[src/rtl/pipeline_hazard_ctrl.sv]
// Hazard/flush controller for the 5-stage pipeline: load-use bubbles, branch and
// jump redirects, memory wait with timeout, and exception entry/drain.
module pipeline_hazard_ctrl #(
  parameter int LU_BUBBLES = 1,
  parameter int EXC_DRAIN  = 2,
  parameter int MEM_TMO    = 15
) (
  input  logic       clk,
  input  logic       reset,
  input  logic [4:0] id_rs,
  input  logic [4:0] id_rt,
  input  logic       id_use_rt,
  input  logic       ex_memread,
  input  logic [4:0] ex_rt,
  input  logic       ex_br_taken,
  input  logic       id_jump,
  input  logic       id_illop,
  input  logic       id_xadr,
  input  logic       mem_busy,
  output logic       pc_hold,
  output logic       ifid_hold,
  output logic       ifid_flush,
  output logic       idex_flush,
  output logic       pipe_freeze,
  output logic [1:0] pc_sel,
  output logic       epc_we,
  output logic       busy_err
);

  typedef enum logic [1:0] {RUN, LU_STALL, MEM_WAIT, EXC} state_t;

  localparam logic [3:0] LU_INIT  = 4'(LU_BUBBLES - 1);
  localparam logic [3:0] EXC_INIT = 4'(EXC_DRAIN - 1);
  localparam logic [3:0] TMO      = 4'(MEM_TMO);
  localparam bit         LU_MULTI = (LU_BUBBLES > 1);

  state_t     state, state_nxt;
  logic [3:0] cnt, cnt_nxt;
  logic       lu_hit, exc_req, tmo_hit;

  assign lu_hit  = ex_memread && (ex_rt != 5'd0) &&
                   ((ex_rt == id_rs) || (id_use_rt && (ex_rt == id_rt)));
  assign exc_req = id_illop || id_xadr;
  // A memory stall that outlives the budget is turned into a bus-error exception.
  assign tmo_hit = (state == MEM_WAIT) && mem_busy && (cnt == TMO);

  always_ff @(posedge clk or posedge reset) begin
    if (reset) begin
      state    <= RUN;
      cnt      <= 4'd0;
      busy_err <= 1'b0;
    end else begin
      state <= state_nxt;
      cnt   <= cnt_nxt;
      if (tmo_hit) busy_err <= 1'b1;
    end
  end

  always_comb begin
    state_nxt = state;
    cnt_nxt   = cnt;
    case (state)
      RUN, MEM_WAIT: begin
        if (mem_busy) begin
          if (state == RUN) begin
            state_nxt = MEM_WAIT;
            cnt_nxt   = 4'd1;
          end else if (tmo_hit) begin
            state_nxt = EXC;
            cnt_nxt   = EXC_INIT;
          end else if (cnt != 4'hF) begin
            cnt_nxt = cnt + 4'd1;
          end
        end else if (ex_br_taken) begin
          state_nxt = RUN;
        end else if (exc_req) begin
          state_nxt = EXC;
          cnt_nxt   = EXC_INIT;
        end else if (lu_hit && LU_MULTI) begin
          state_nxt = LU_STALL;
          cnt_nxt   = LU_INIT;
        end else begin
          state_nxt = RUN;
        end
      end
      LU_STALL: begin
        if (mem_busy) begin
          state_nxt = MEM_WAIT;
          cnt_nxt   = 4'd1;
        end else if (cnt <= 4'd1) begin
          state_nxt = RUN;
        end else begin
          cnt_nxt = cnt - 4'd1;
        end
      end
      EXC: begin
        if (cnt == 4'd0) state_nxt = RUN;
        else             cnt_nxt   = cnt - 4'd1;
      end
      default: begin
        state_nxt = RUN;
        cnt_nxt   = 4'd0;
      end
    endcase
  end

  always_comb begin
    pc_hold     = 1'b0;
    ifid_hold   = 1'b0;
    ifid_flush  = 1'b0;
    idex_flush  = 1'b0;
    pipe_freeze = 1'b0;
    pc_sel      = 2'd0;
    epc_we      = 1'b0;
    if (reset) begin
      ifid_flush = 1'b1;
      idex_flush = 1'b1;
    end else begin
      case (state)
        RUN, MEM_WAIT: begin
          if (tmo_hit) begin
            pc_sel     = 2'd3;
            epc_we     = 1'b1;
            ifid_flush = 1'b1;
            idex_flush = 1'b1;
          end else if (mem_busy) begin
            pc_hold     = 1'b1;
            ifid_hold   = 1'b1;
            pipe_freeze = 1'b1;
          end else if (ex_br_taken) begin
            pc_sel     = 2'd1;
            ifid_flush = 1'b1;
            idex_flush = 1'b1;
          end else if (exc_req) begin
            pc_sel     = 2'd3;
            epc_we     = 1'b1;
            ifid_flush = 1'b1;
            idex_flush = 1'b1;
          end else if (lu_hit) begin
            pc_hold    = 1'b1;
            ifid_hold  = 1'b1;
            idex_flush = 1'b1;
          end else if (id_jump) begin
            pc_sel     = 2'd2;
            ifid_flush = 1'b1;
          end
        end
        LU_STALL: begin
          pc_hold   = 1'b1;
          ifid_hold = 1'b1;
          if (mem_busy) pipe_freeze = 1'b1;
          else          idex_flush  = 1'b1;
        end
        EXC: begin
          ifid_flush = 1'b1;
          idex_flush = 1'b1;
        end
        default: begin
          ifid_flush = 1'b1;
          idex_flush = 1'b1;
        end
      endcase
    end
  end

endmodule
[config.mk]
export PLATFORM = ihp-sg13g2
export DESIGN_NAME = pipeline_hazard_ctrl
export DESIGN_NICKNAME = d
export VERILOG_FILES = /design/src/rtl/pipeline_hazard_ctrl.sv
export SDC_FILE = /design/constraint.sdc
export NUM_CORES = 1
export LEC_CHECK = 0
export BUFFER_PORTS_ARGS = -buffer_cell sg13g2_buf_2
export CAP_MARGIN = 20
export CORE_AREA = 35 35 98 101
export CTS_BUF_LIST = sg13g2_buf_8
export DETAILED_ROUTE_END_ITERATION = 16
export DIE_AREA = 0 0 133 136
export GPL_TIMING_DRIVEN = 0
export HOLD_SLACK_MARGIN = 0.05
export PLACE_DENSITY = 0.58
export SYNTH_ARGS = -nofsm -noshare
export SYNTH_HDL_FRONTEND = slang
export SYNTH_SLANG_ARGS = --single-unit
export TNS_END_PERCENT = 1
[constraint.sdc]
create_clock -name clk -period 1.19 [get_ports clk]
set_input_delay 0.238 -clock clk [delete_from_list [all_inputs] [get_ports clk]]
set_output_delay 0.238 -clock clk [all_outputs]
set_load 0.02 [all_outputs]
==> flow_summary.json, run 1 <==
{
  "final_common_cell": "buf_2",
  "dieHeight_um": 136,
  "place_hpwl_um": 3340,
  "die_area_mm2": 0.01809,
  "via_per_inst": 5.696,
  "powerDensity_mw_per_mm2": 870.2,
  "core_area_mm2": 0.003803,
  "cts.sinks": 7,
  "taps": 0,
  "synth_nets": 137,
  "fin_crit_sh": 1.128,
  "ir_worst_vdd_v": 0.007319,
  "start_util": 0.3664,
  "multi_input_area_mm2": 0.001007,
  "ioPinCount": 33,
  "min_path_type": "reg -> reg",
  "rows": 16,
  "syn_to_final_growth_pct": 47.79,
  "start_kind": "input pin",
  "first_global_vias": 924,
  "rsz0062_at_grt": "true",
  "r2r_setup_slack_ps": 70,
  "finalPower_uw": 1792,
  "violations": "negative setup slack",
  "seq_area_um2": 350.2,
  "cp.arrival_ps": 1100,
  "fmax_mhz": 744.9,
  "synth_cells": 113,
  "place_ws_ps": -201.5,
  "cp.required_ps": 950,
  "drtIter0Drc": 48,
  "synth_seq_cells": 7,
  "path_max_fanout": 3,
  "fin_ws_ps": -152.5,
  "drive_gt1_frac": 0.3690,
  "ys_seq_area_frac": 0.2461,
  "layout_common_cells": "buf_2 (39), nor2_1 (15), a21oi_1 (13)",
  "cts_htree_levels": 1,
  "regToRegEndpoint": "cnt[0]$_DFFE_PP0P_",
  "hold_start": "busy_err$_DFFE_PP0P_",
  "stdcell_count": 168,
  "grt_pass1_wl_um": 5997,
  "endpoint_kind": "primary output",
  "cts_tree": "built",
  "r2r-start": "cnt[1]$_DFFE_PP0P_",
  "dr.pass1.iters": 4,
  "ys_types": 29,
  "gr-total-overflow": 0,
  "vias": 957,
  "finClkSkew_ps": 1.010,
  "crit_type": "in -> out",
  "syn_area_mm2": 0.001393,
  "clk_pin_slew_ps": 20,
  "gp_congestion": 0.5538,
  "slew_violations": 0,
  "min_path_cells": 1,
  "antenna_cells": 0,
  "final-hold-violation-count": 0,
  "yosysWarnings": 1,
  "tightest_slew_ps": 280.7,
  "wl_per_cell_um": 24.90,
  "io_buffers": 32,
  "status": "finished with violations",
  "clockBufferDepth": 2,
  "grt_antenna_before_repair": 0,
  "layout.nets": 193,
  "power_leakage_uw": 0.1198,
  "die_w_um": 133,
  "setup_viol": 6,
  "max_cap_violations": 0,
  "reg2reg_depth": 7,
  "routed_wl_um": 4184,
  "syn_avg_cell_area_um2": 12.33,
  "cts_inserted_buffers": 3,
  "min_period_ps": 1342,
  "dpl.cell_count": 151,
  "ant_nets": 0,
  "drv_fanout": 0,
  "maxSlewHeadroom": 0.8880,
  "drc_errors": 0,
  "grt_max_degree": 9,
  "clock_latency_ps": 120,
  "grt_usage": 0.03000,
  "fillCellCount": 241,
  "clock-root-buffer": "buf_8",
  "whs_endpoint": "busy_err$_DFFE_PP0P_"
}
## cell usage after synthesis
master / count / area, µm²
nand2_1: 3 / 21.77
buf_8: 1 / 23.59
nor4_1: 3 / 32.66
a22oi_1: 3 / 32.55
nand4_1: 2 / 21.77
nand3b_1: 1 / 12.70
nor2_1: 16 / 116.1
nand2_2: 1 / 10.89
o21ai_1: 11 / 99.79
nand3_1: 1 / 9.072
buf_1: 3 / 21.77
nor3_2: 1 / 16.33
and2_1: 4 / 36.29
nand2b_1: 5 / 45.36
mux2_1: 2 / 36.29
nor2b_1: 5 / 45.36
nor3_1: 10 / 90.72
a21oi_1: 13 / 117.9
buf_2: 2 / 18.14
a21o_1: 1 / 12.70
a221oi_1: 1 / 14.52
or2_1: 1 / 9.072
buf_4: 1 / 14.52
and4_1: 1 / 14.52
inv_1: 3 / 16.33
xor2_1: 9 / 130.6
dfrbpq_1: 7 / 342.9
or4_1: 1 / 14.52
xnor2_1: 1 / 14.52
## cells by family (layout without fill, tap and decap cells)
kind of cell | after synthesis | after routing | share of synthesized area
AND/OR/NAND/NOR | 55 | 55 | 0.3568
AO/OA/AOI/OAI | 29 | 29 | 0.1992
XOR/XNOR | 10 | 10 | 0.1042
buffers and inverters | 10 | 65 | 0.06771
flip-flops | 7 | 7 | 0.2461
multiplexers | 2 | 2 | 0.02604
## timing repair
| action | in CTS | in global routing |
|---|---|---|
| setup endpoints to repair | 8 | 13 |
| hold buffers | 0 | 0 |
| pin swaps | 11 | 12 |
| resized for setup | 19 | 8 |
| setup buffers | 9 | 5 |
## report_power, final
group          internal, µW  switching [µW]
Combinational           511             494
Sequential              484            49.2
Clock                   187            66.9
## worst max path at each step
stage	start	end	slack [ps]	cells after the start
3_5_place_dp	ex_rt[0]	pc_hold	-200	8
4_1_cts	cnt[1]$_DFFE_PP0P_	idex_flush	-140	7
2_1_floorplan	ex_rt[0]	pc_hold	-60	6
3_3_place_gp	ex_rt[2]	pc_hold	-210	8
6_report	ex_rt[1]	pc_hold	-150	8
5_1_grt	cnt[1]$_DFFE_PP0P_	pc_hold	-240	8
## cell type report
class,count,area share
multi-input cells,96,0.4890
repair buffers,52,0.2643
flip-flops and latches,7,0.1700
clock buffers,3,0.03436
plain buffers,6,0.03172
inverters,3,0.007930
clock inverters,1,0.002643
## state kept, by name, indices dropped and copies added, names as in the netlist
name,cells
cnt,4
state,2
busy_err,1
## worst max-delay path, stage by stage
cell	delay, ps
buf_2	80
xor2_1	110
nor4_2	140
a22oi_1	110
nand3b_1	150
o21ai_1	90
buf_2	120
buf_8	70
## layer usage
layer,share of wire,vias up,GRT usage,wire length [µm]
Metal5,0,-,0,0
Metal4,0.023,0,0,98
Metal3,0.44,21,0.04866,1824
Metal2,0.54,425,0.07429,2260
Metal1,-,511,-,-
## per-stage QoR
| stage | hold slack, ps | area, µm² | setup TNS, ps | utilization |
|---|---|---|---|---|
| final | 316.9 | 2059 | -638.8 | 0.5415 |
| after global routing | 338.8 | 2059 | -1263 | 0.5415 |
| after CTS | 321.9 | 2009 | -668.6 | 0.5281 |
| after detailed placement | 316.6 | 1729 | -791.2 | 0.4547 |
| after global placement | 296.5 | 1686 | -672.7 | 0.4432 |
| after floorplan | 294.6 | 1395 | -57.08 | - |
Power figures use the tool's default switching activity.
==> inputs of run 2 (changes only) <==
Settings changed: CORE_AREA 35 35 98 101 to not set, CORE_MARGIN set to 35, CORE_UTILIZATION set to 35, DIE_AREA 0 0 133 136 to not set, PLACE_DENSITY 0.58 to 0.57, SETUP_SLACK_MARGIN set to 0.15.
==> run 2 against run 1 <==
The flow still finishes with violations (negative setup slack). Combinational power fell by 9%. Wire length decreased by 1.1%. Register-to-register slack got worse by 120 ps. Hold slack worse by 18 ps. Setup slack improved by 22 ps.
==> flow_summary.json, run 2 (synthesis gave the netlist of run 1 again) <==
{
  "status": "finished with violations",
  "violations": "negative setup slack",
  "rows": 15,
  "wl_metal4_um": 38,
  "min_path_type": "reg -> reg",
  "path_max_fanout": 3,
  "routed_wl_um": 4140,
  "start_kind": "register",
  "clockBufferDepth": 2,
  "power_leakage_uw": 0.1072,
  "metal3_length_um": 1901,
  "drv_fanout": 0,
  "antenna_cells": 0,
  "crit_type": "reg -> out",
  "gp_congestion": 0.5432,
  "route.layer.metal2.wl_um": 2200,
  "clock-root-buffer": "buf_8",
  "maxSlewHeadroom": 0.8811,
  "die_w_um": 133.1,
  "top_register": "cnt",
  "slew_violations": 0,
  "dr.pass1.iters": 4,
  "ant_nets": 0,
  "drtIter0Drc": 67,
  "first_global_vias": 960,
  "drive_gt1_frac": 0.3354,
  "final-hold-violation-count": 0,
  "p_comb_frac": 0.535,
  "switchingPower_uw": 586.8,
  "cts.sinks": 7,
  "stdcell_count": 164,
  "p_int_uw": 1116,
  "clock_latency_ps": 120,
  "cts_htree_levels": 1,
  "drc_errors": 0,
  "syn_to_final_growth_pct": 43.88,
  "die_area_mm2": 0.01771,
  "wl_per_cell_um": 25.24,
  "powerDensity_mw_per_mm2": 849.2,
  "cp.required_ps": 950,
  "finalPower_uw": 1703,
  "setup_viol": 9,
  "cp.arrival_ps": 1080,
  "swShare": 0.3447,
  "place_hpwl_um": 3434,
  "max_cap_violations": 0,
  "fin_crit_sh": 1.109,
  "gr-total-overflow": 0,
  "dieHeight_um": 133.1,
  "largest_reg_flops": 4,
  "endpoint_kind": "primary output",
  "layout_common_cells": "buf_2 (31), nor2_1 (15), buf_1 (13)",
  "grt_max_degree": 9,
  "ir_worst_vdd_v": 0.002957,
  "min_path_cells": 1,
  "rsz0062_at_grt": "true",
  "taps": 0,
  "reg2reg_depth": 7,
  "cts_inserted_buffers": 3,
  "grt_antenna_before_repair": 0,
  "tightest_slew_ps": 298.1,
  "fin_ws_ps": -130.1,
  "dpl.cell_count": 151,
  "finClkSkew_ps": 0.3522,
  "min_period_ps": 1320,
  "layout.nets": 189,
  "grt_usage": 0.03018,
  "ctsHoldBuffers": 0,
  "via_per_inst": 5.616,
  "final_common_cell": "buf_2",
  "top_regs": "cnt (4), state (2), busy_err (1)",
  "start_util": 0.3908,
  "io_buffers": 32,
  "hold_ws_ps": 299.1,
  "core_area_mm2": 0.003565,
  "vias": 921,
  "cts_tree": "built",
  "fmax_mhz": 757.5,
  "p_clk_frac": 0.146,
  "clk_pin_slew_ps": 20,
  "grt_pass1_wl_um": 6040,
  "ioPinCount": 33,
  "seq_power_share": 0.318
}
-- run 2: cell types whose count changed in the layout (fill, tap and decap cells not counted), sizes merged --
cell	previous run	this run
buf	61	57
-- run 2: path summary, 6_finish.rpt --
check                              startpoint            endpoint  slack, ps
max                        cnt[2]$_DFFE_PP0P_             pc_hold       -130
min                        cnt[3]$_DFFE_PP0P_  cnt[3]$_DFFE_PP0P_        300
max reg2reg                cnt[1]$_DFFE_PP0P_  cnt[1]$_DFFE_PP0P_        -50
min reg2reg                cnt[3]$_DFFE_PP0P_  cnt[3]$_DFFE_PP0P_        300
max in group asynchronous               reset  cnt[2]$_DFFE_PP0P_        600
min in group asynchronous               reset  cnt[3]$_DFFE_PP0P_        560
-- run 2: cell type report --
| type | count | area [µm²] |
|---|---|---|
| fillers | 230 | 1560 |
| plain buffers | 7 | 79.83 |
| repair buffers | 47 | 486.3 |
| multi-input cells | 96 | 997.9 |
| inverters | 3 | 16.33 |
| flip-flops and latches | 7 | 348.4 |
| clock buffers | 3 | 70.76 |
| clock inverters | 1 | 5.443 |
-- run 2: critical path: stages, from the launching register on --
cell,delay (ps)
dfrbpq_2,180
buf_8,70
nand4_1,100
buf_4,110
o21ai_1,130
nor2_1,60
nand3b_1,70
o21ai_1,70
buf_2,100
buf_8,80
-- run 2: layer usage --
metal	up-vias	share of wire	track usage
Metal5	-	0	0
Metal4	0	0.0092	0
Metal3	11	0.46	0.05119
Metal2	406	0.53	0.07150
Metal1	504	-	-
-- run 2: timing repair --
| item | 4_1_cts | 5_1_grt |
|---|---|---|
| resized for setup | 8 | 11 |
| pin swaps | 6 | 9 |
| setup buffers | 5 | 4 |
| setup endpoints to repair | 13 | 14 |
-- run 2: stage by stage --
step	TNS (ps)	util	instance area, µm²	worst slack (ps)
detailed placement	-871.9	0.4850	1729	-215.7
floorplan	-57.08	-	1395	-57.08
global route	-1662	0.5623	2005	-218.0
CTS	-851.9	0.5313	1894	-155.9
finish	-763.1	0.5623	2005	-130.1
global placement	-612.6	0.4728	1686	-190.8
-- run 2: power by group through the flow --
stage / Clock, µW / Sequential (µW) / Combinational (µW)
3_3_place_gp: 0 / 530 / 750
4_1_cts: 255 / 532 / 859
6_report: 249 / 542 / 911
5_1_grt: 262 / 553 / 989
3_5_place_dp: 0 / 532 / 793
2_1_floorplan: 0 / 520 / 564
==> inputs of run 3 (changes only) <==
Settings changed: PLACE_DENSITY 0.57 to 0.59.
==> run 3 against run 2 <==
The run still ends with negative setup slack unresolved. Cell count is 1.8% lower. Power barely moved. Highest routed layer unchanged. Clock power is 2% higher. Sequential cell count stayed put.
==> flow_summary.json, run 3 (synthesis gave the netlist of run 1 again) <==
{
  "status": "finished with violations",
  "violations": "negative setup slack",
  "slew_violations": 0,
  "setup_tns_ps": -857.0,
  "stdcell_count": 161,
  "top_register": "cnt",
  "tightest_slew_ps": 271.9,
  "rows": 15,
  "fin_ws_ps": -161.0,
  "route.layer.metal2.wl_um": 1994,
  "metal3_length_um": 2034,
  "start_kind": "register",
  "cts_tree": "built",
  "start_util": 0.3908,
  "cp.required_ps": 950,
  "clock-root-buffer": "buf_8",
  "place_ws_ps": -191.3,
  "cpMostUsedCell": "o21ai_1",
  "largest_reg_flops": 4,
  "cp_slowest_cell": "and4_1",
  "crit_chain": "buf_8, buf_4, and4_1, o21ai_1, a21o_1, o21ai_1, buf_2",
  "syn_to_final_growth_pct": 40.23,
  "powerDensity_mw_per_mm2": 871.7,
  "max_cap_violations": 0,
  "antenna_cells": 0,
  "cp_slowest_stage_delay_ps": 190,
  "vias": 929,
  "clockBufferDepth": 2,
  "top_regs": "cnt (4), state (2), busy_err (1)",
  "die_area_mm2": 0.01771,
  "final_common_cell": "buf_2",
  "drc_errors": 0,
  "final_core_util": 0.5481,
  "grt_antenna_before_repair": 0,
  "gp_congestion": 0.5544,
  "crit_family": "compound AO/OA/AOI/OAI gates",
  "setup_viol": 8,
  "wl_per_cell_um": 25.13,
  "dpl.cell_count": 151,
  "ioPinCount": 33,
  "fmax_mhz": 740.2,
  "ctsHoldBuffers": 0,
  "min_period_ps": 1351,
  "min_path_type": "reg -> reg",
  "cts_htree_levels": 1,
  "gr-total-overflow": 0,
  "fin_crit_sh": 1.135,
  "finClkSkew_ps": 0.8145,
  "via_per_inst": 5.770,
  "grt_max_degree": 9,
  "taps": 0,
  "clock_latency_ps": 120,
  "layout.nets": 186,
  "dr.pass1.iters": 4,
  "ant_nets": 0,
  "wl_metal4_um": 18,
  "die_w_um": 133.1,
  "endpoint_kind": "primary output",
  "maxSlewHeadroom": 0.8916,
  "place_hpwl_um": 3388,
  "final-hold-violation-count": 0,
  "clk_pin_slew_ps": 20,
  "drv_fanout": 0,
  "dieHeight_um": 133.1,
  "core_area_mm2": 0.003565,
  "first_global_vias": 953,
  "grt_pass1_wl_um": 6112,
  "rsz0062_at_grt": "true",
  "grt_usage": 0.03058,
  "drtIter0Drc": 34,
  "power_leakage_uw": 0.1109,
  "crit_type": "reg -> out",
  "io_buffers": 32,
  "worstPathBufferInverterCount": 3,
  "ir_worst_vdd_v": 0.004127,
  "path_max_fanout": 8,
  "layout_common_cells": "buf_2 (39), nor2_1 (15), a21oi_1 (13)",
  "cts.sinks": 7,
  "cp.arrival_ps": 1110,
  "routed_wl_um": 4046,
  "drive_gt1_frac": 0.3540,
  "cts_inserted_buffers": 3
}
==> run 3: cell types whose count changed in the layout (fill, tap and decap cells not counted), sizes merged <==
cell  before  now
buf       57   54
==> run 3: report_power, final <==
group | switching (µW) | internal (µW)
logic | 467 | 453
clock network | 65.9 | 187
registers | 58.7 | 472
total | 592 | 1110
==> run 3: per-layer routing <==
layer | track usage | up-vias | part of all wire
Metal3 | 0.05679 | 10 | 0.50
Metal4 | 0 | 0 | 0.0044
Metal5 | 0 | - | 0
Metal2 | 0.06623 | 423 | 0.49
Metal1 | - | 496 | -
==> run 3: through the flow <==
stage                     total power (µW)  area (µm²)  hold WS (ps)
after CTS                             1688        1923         306.0
after global placement                1293        1686         294.5
after global routing                  1826        1954         315.4
after detailed placement              1340        1729         296.6
after floorplan                       1084        1395         294.6
final                                 1703        1954         300.9
==> run 3: path summary, 6_finish.rpt <==
path | from | to | slack [ps] | cells after the start
min reg2reg | busy_err$_DFFE_PP0P_ | busy_err$_DFFE_PP0P_ | 300 | 1
min in group asynchronous | reset | cnt[3]$_DFFE_PP0P_ | 540 | 2
min | busy_err$_DFFE_PP0P_ | busy_err$_DFFE_PP0P_ | 300 | 1
max in group asynchronous | reset | cnt[1]$_DFFE_PP0P_ | 630 | 2
max | cnt[2]$_DFFE_PP0P_ | idex_flush | -160 | 7
max reg2reg | cnt[1]$_DFFE_PP0P_ | cnt[1]$_DFFE_PP0P_ | 40 | 7
==> run 3: worst register-to-register path, stage delays in order (launching register included) <==
cell      delay [ps]
dfrbpq_1         180
buf_4             80
buf_8             80
nor3_1           200
nand4_1          200
nand2_2          110
nor2b_1           50
nor3_1           120
==> run 3: cell type report <==
type	instances	area, µm²
repair buffers	44	448.2
multi-input cells	96	990.7
plain buffers	7	79.83
fillers	226	1611
clock buffers	3	70.76
inverters	3	16.33
clock inverters	1	5.443
flip-flops and latches	7	342.9
==> run 3: repair_timing <==
action | in CTS | in global routing
setup endpoints to repair | 13 | 13
setup buffers | 6 | 0
hold endpoints to repair | 0 | 0
gates cloned | 0 | 0
pin swaps | 7 | 1
gates resized for setup | 12 | 6
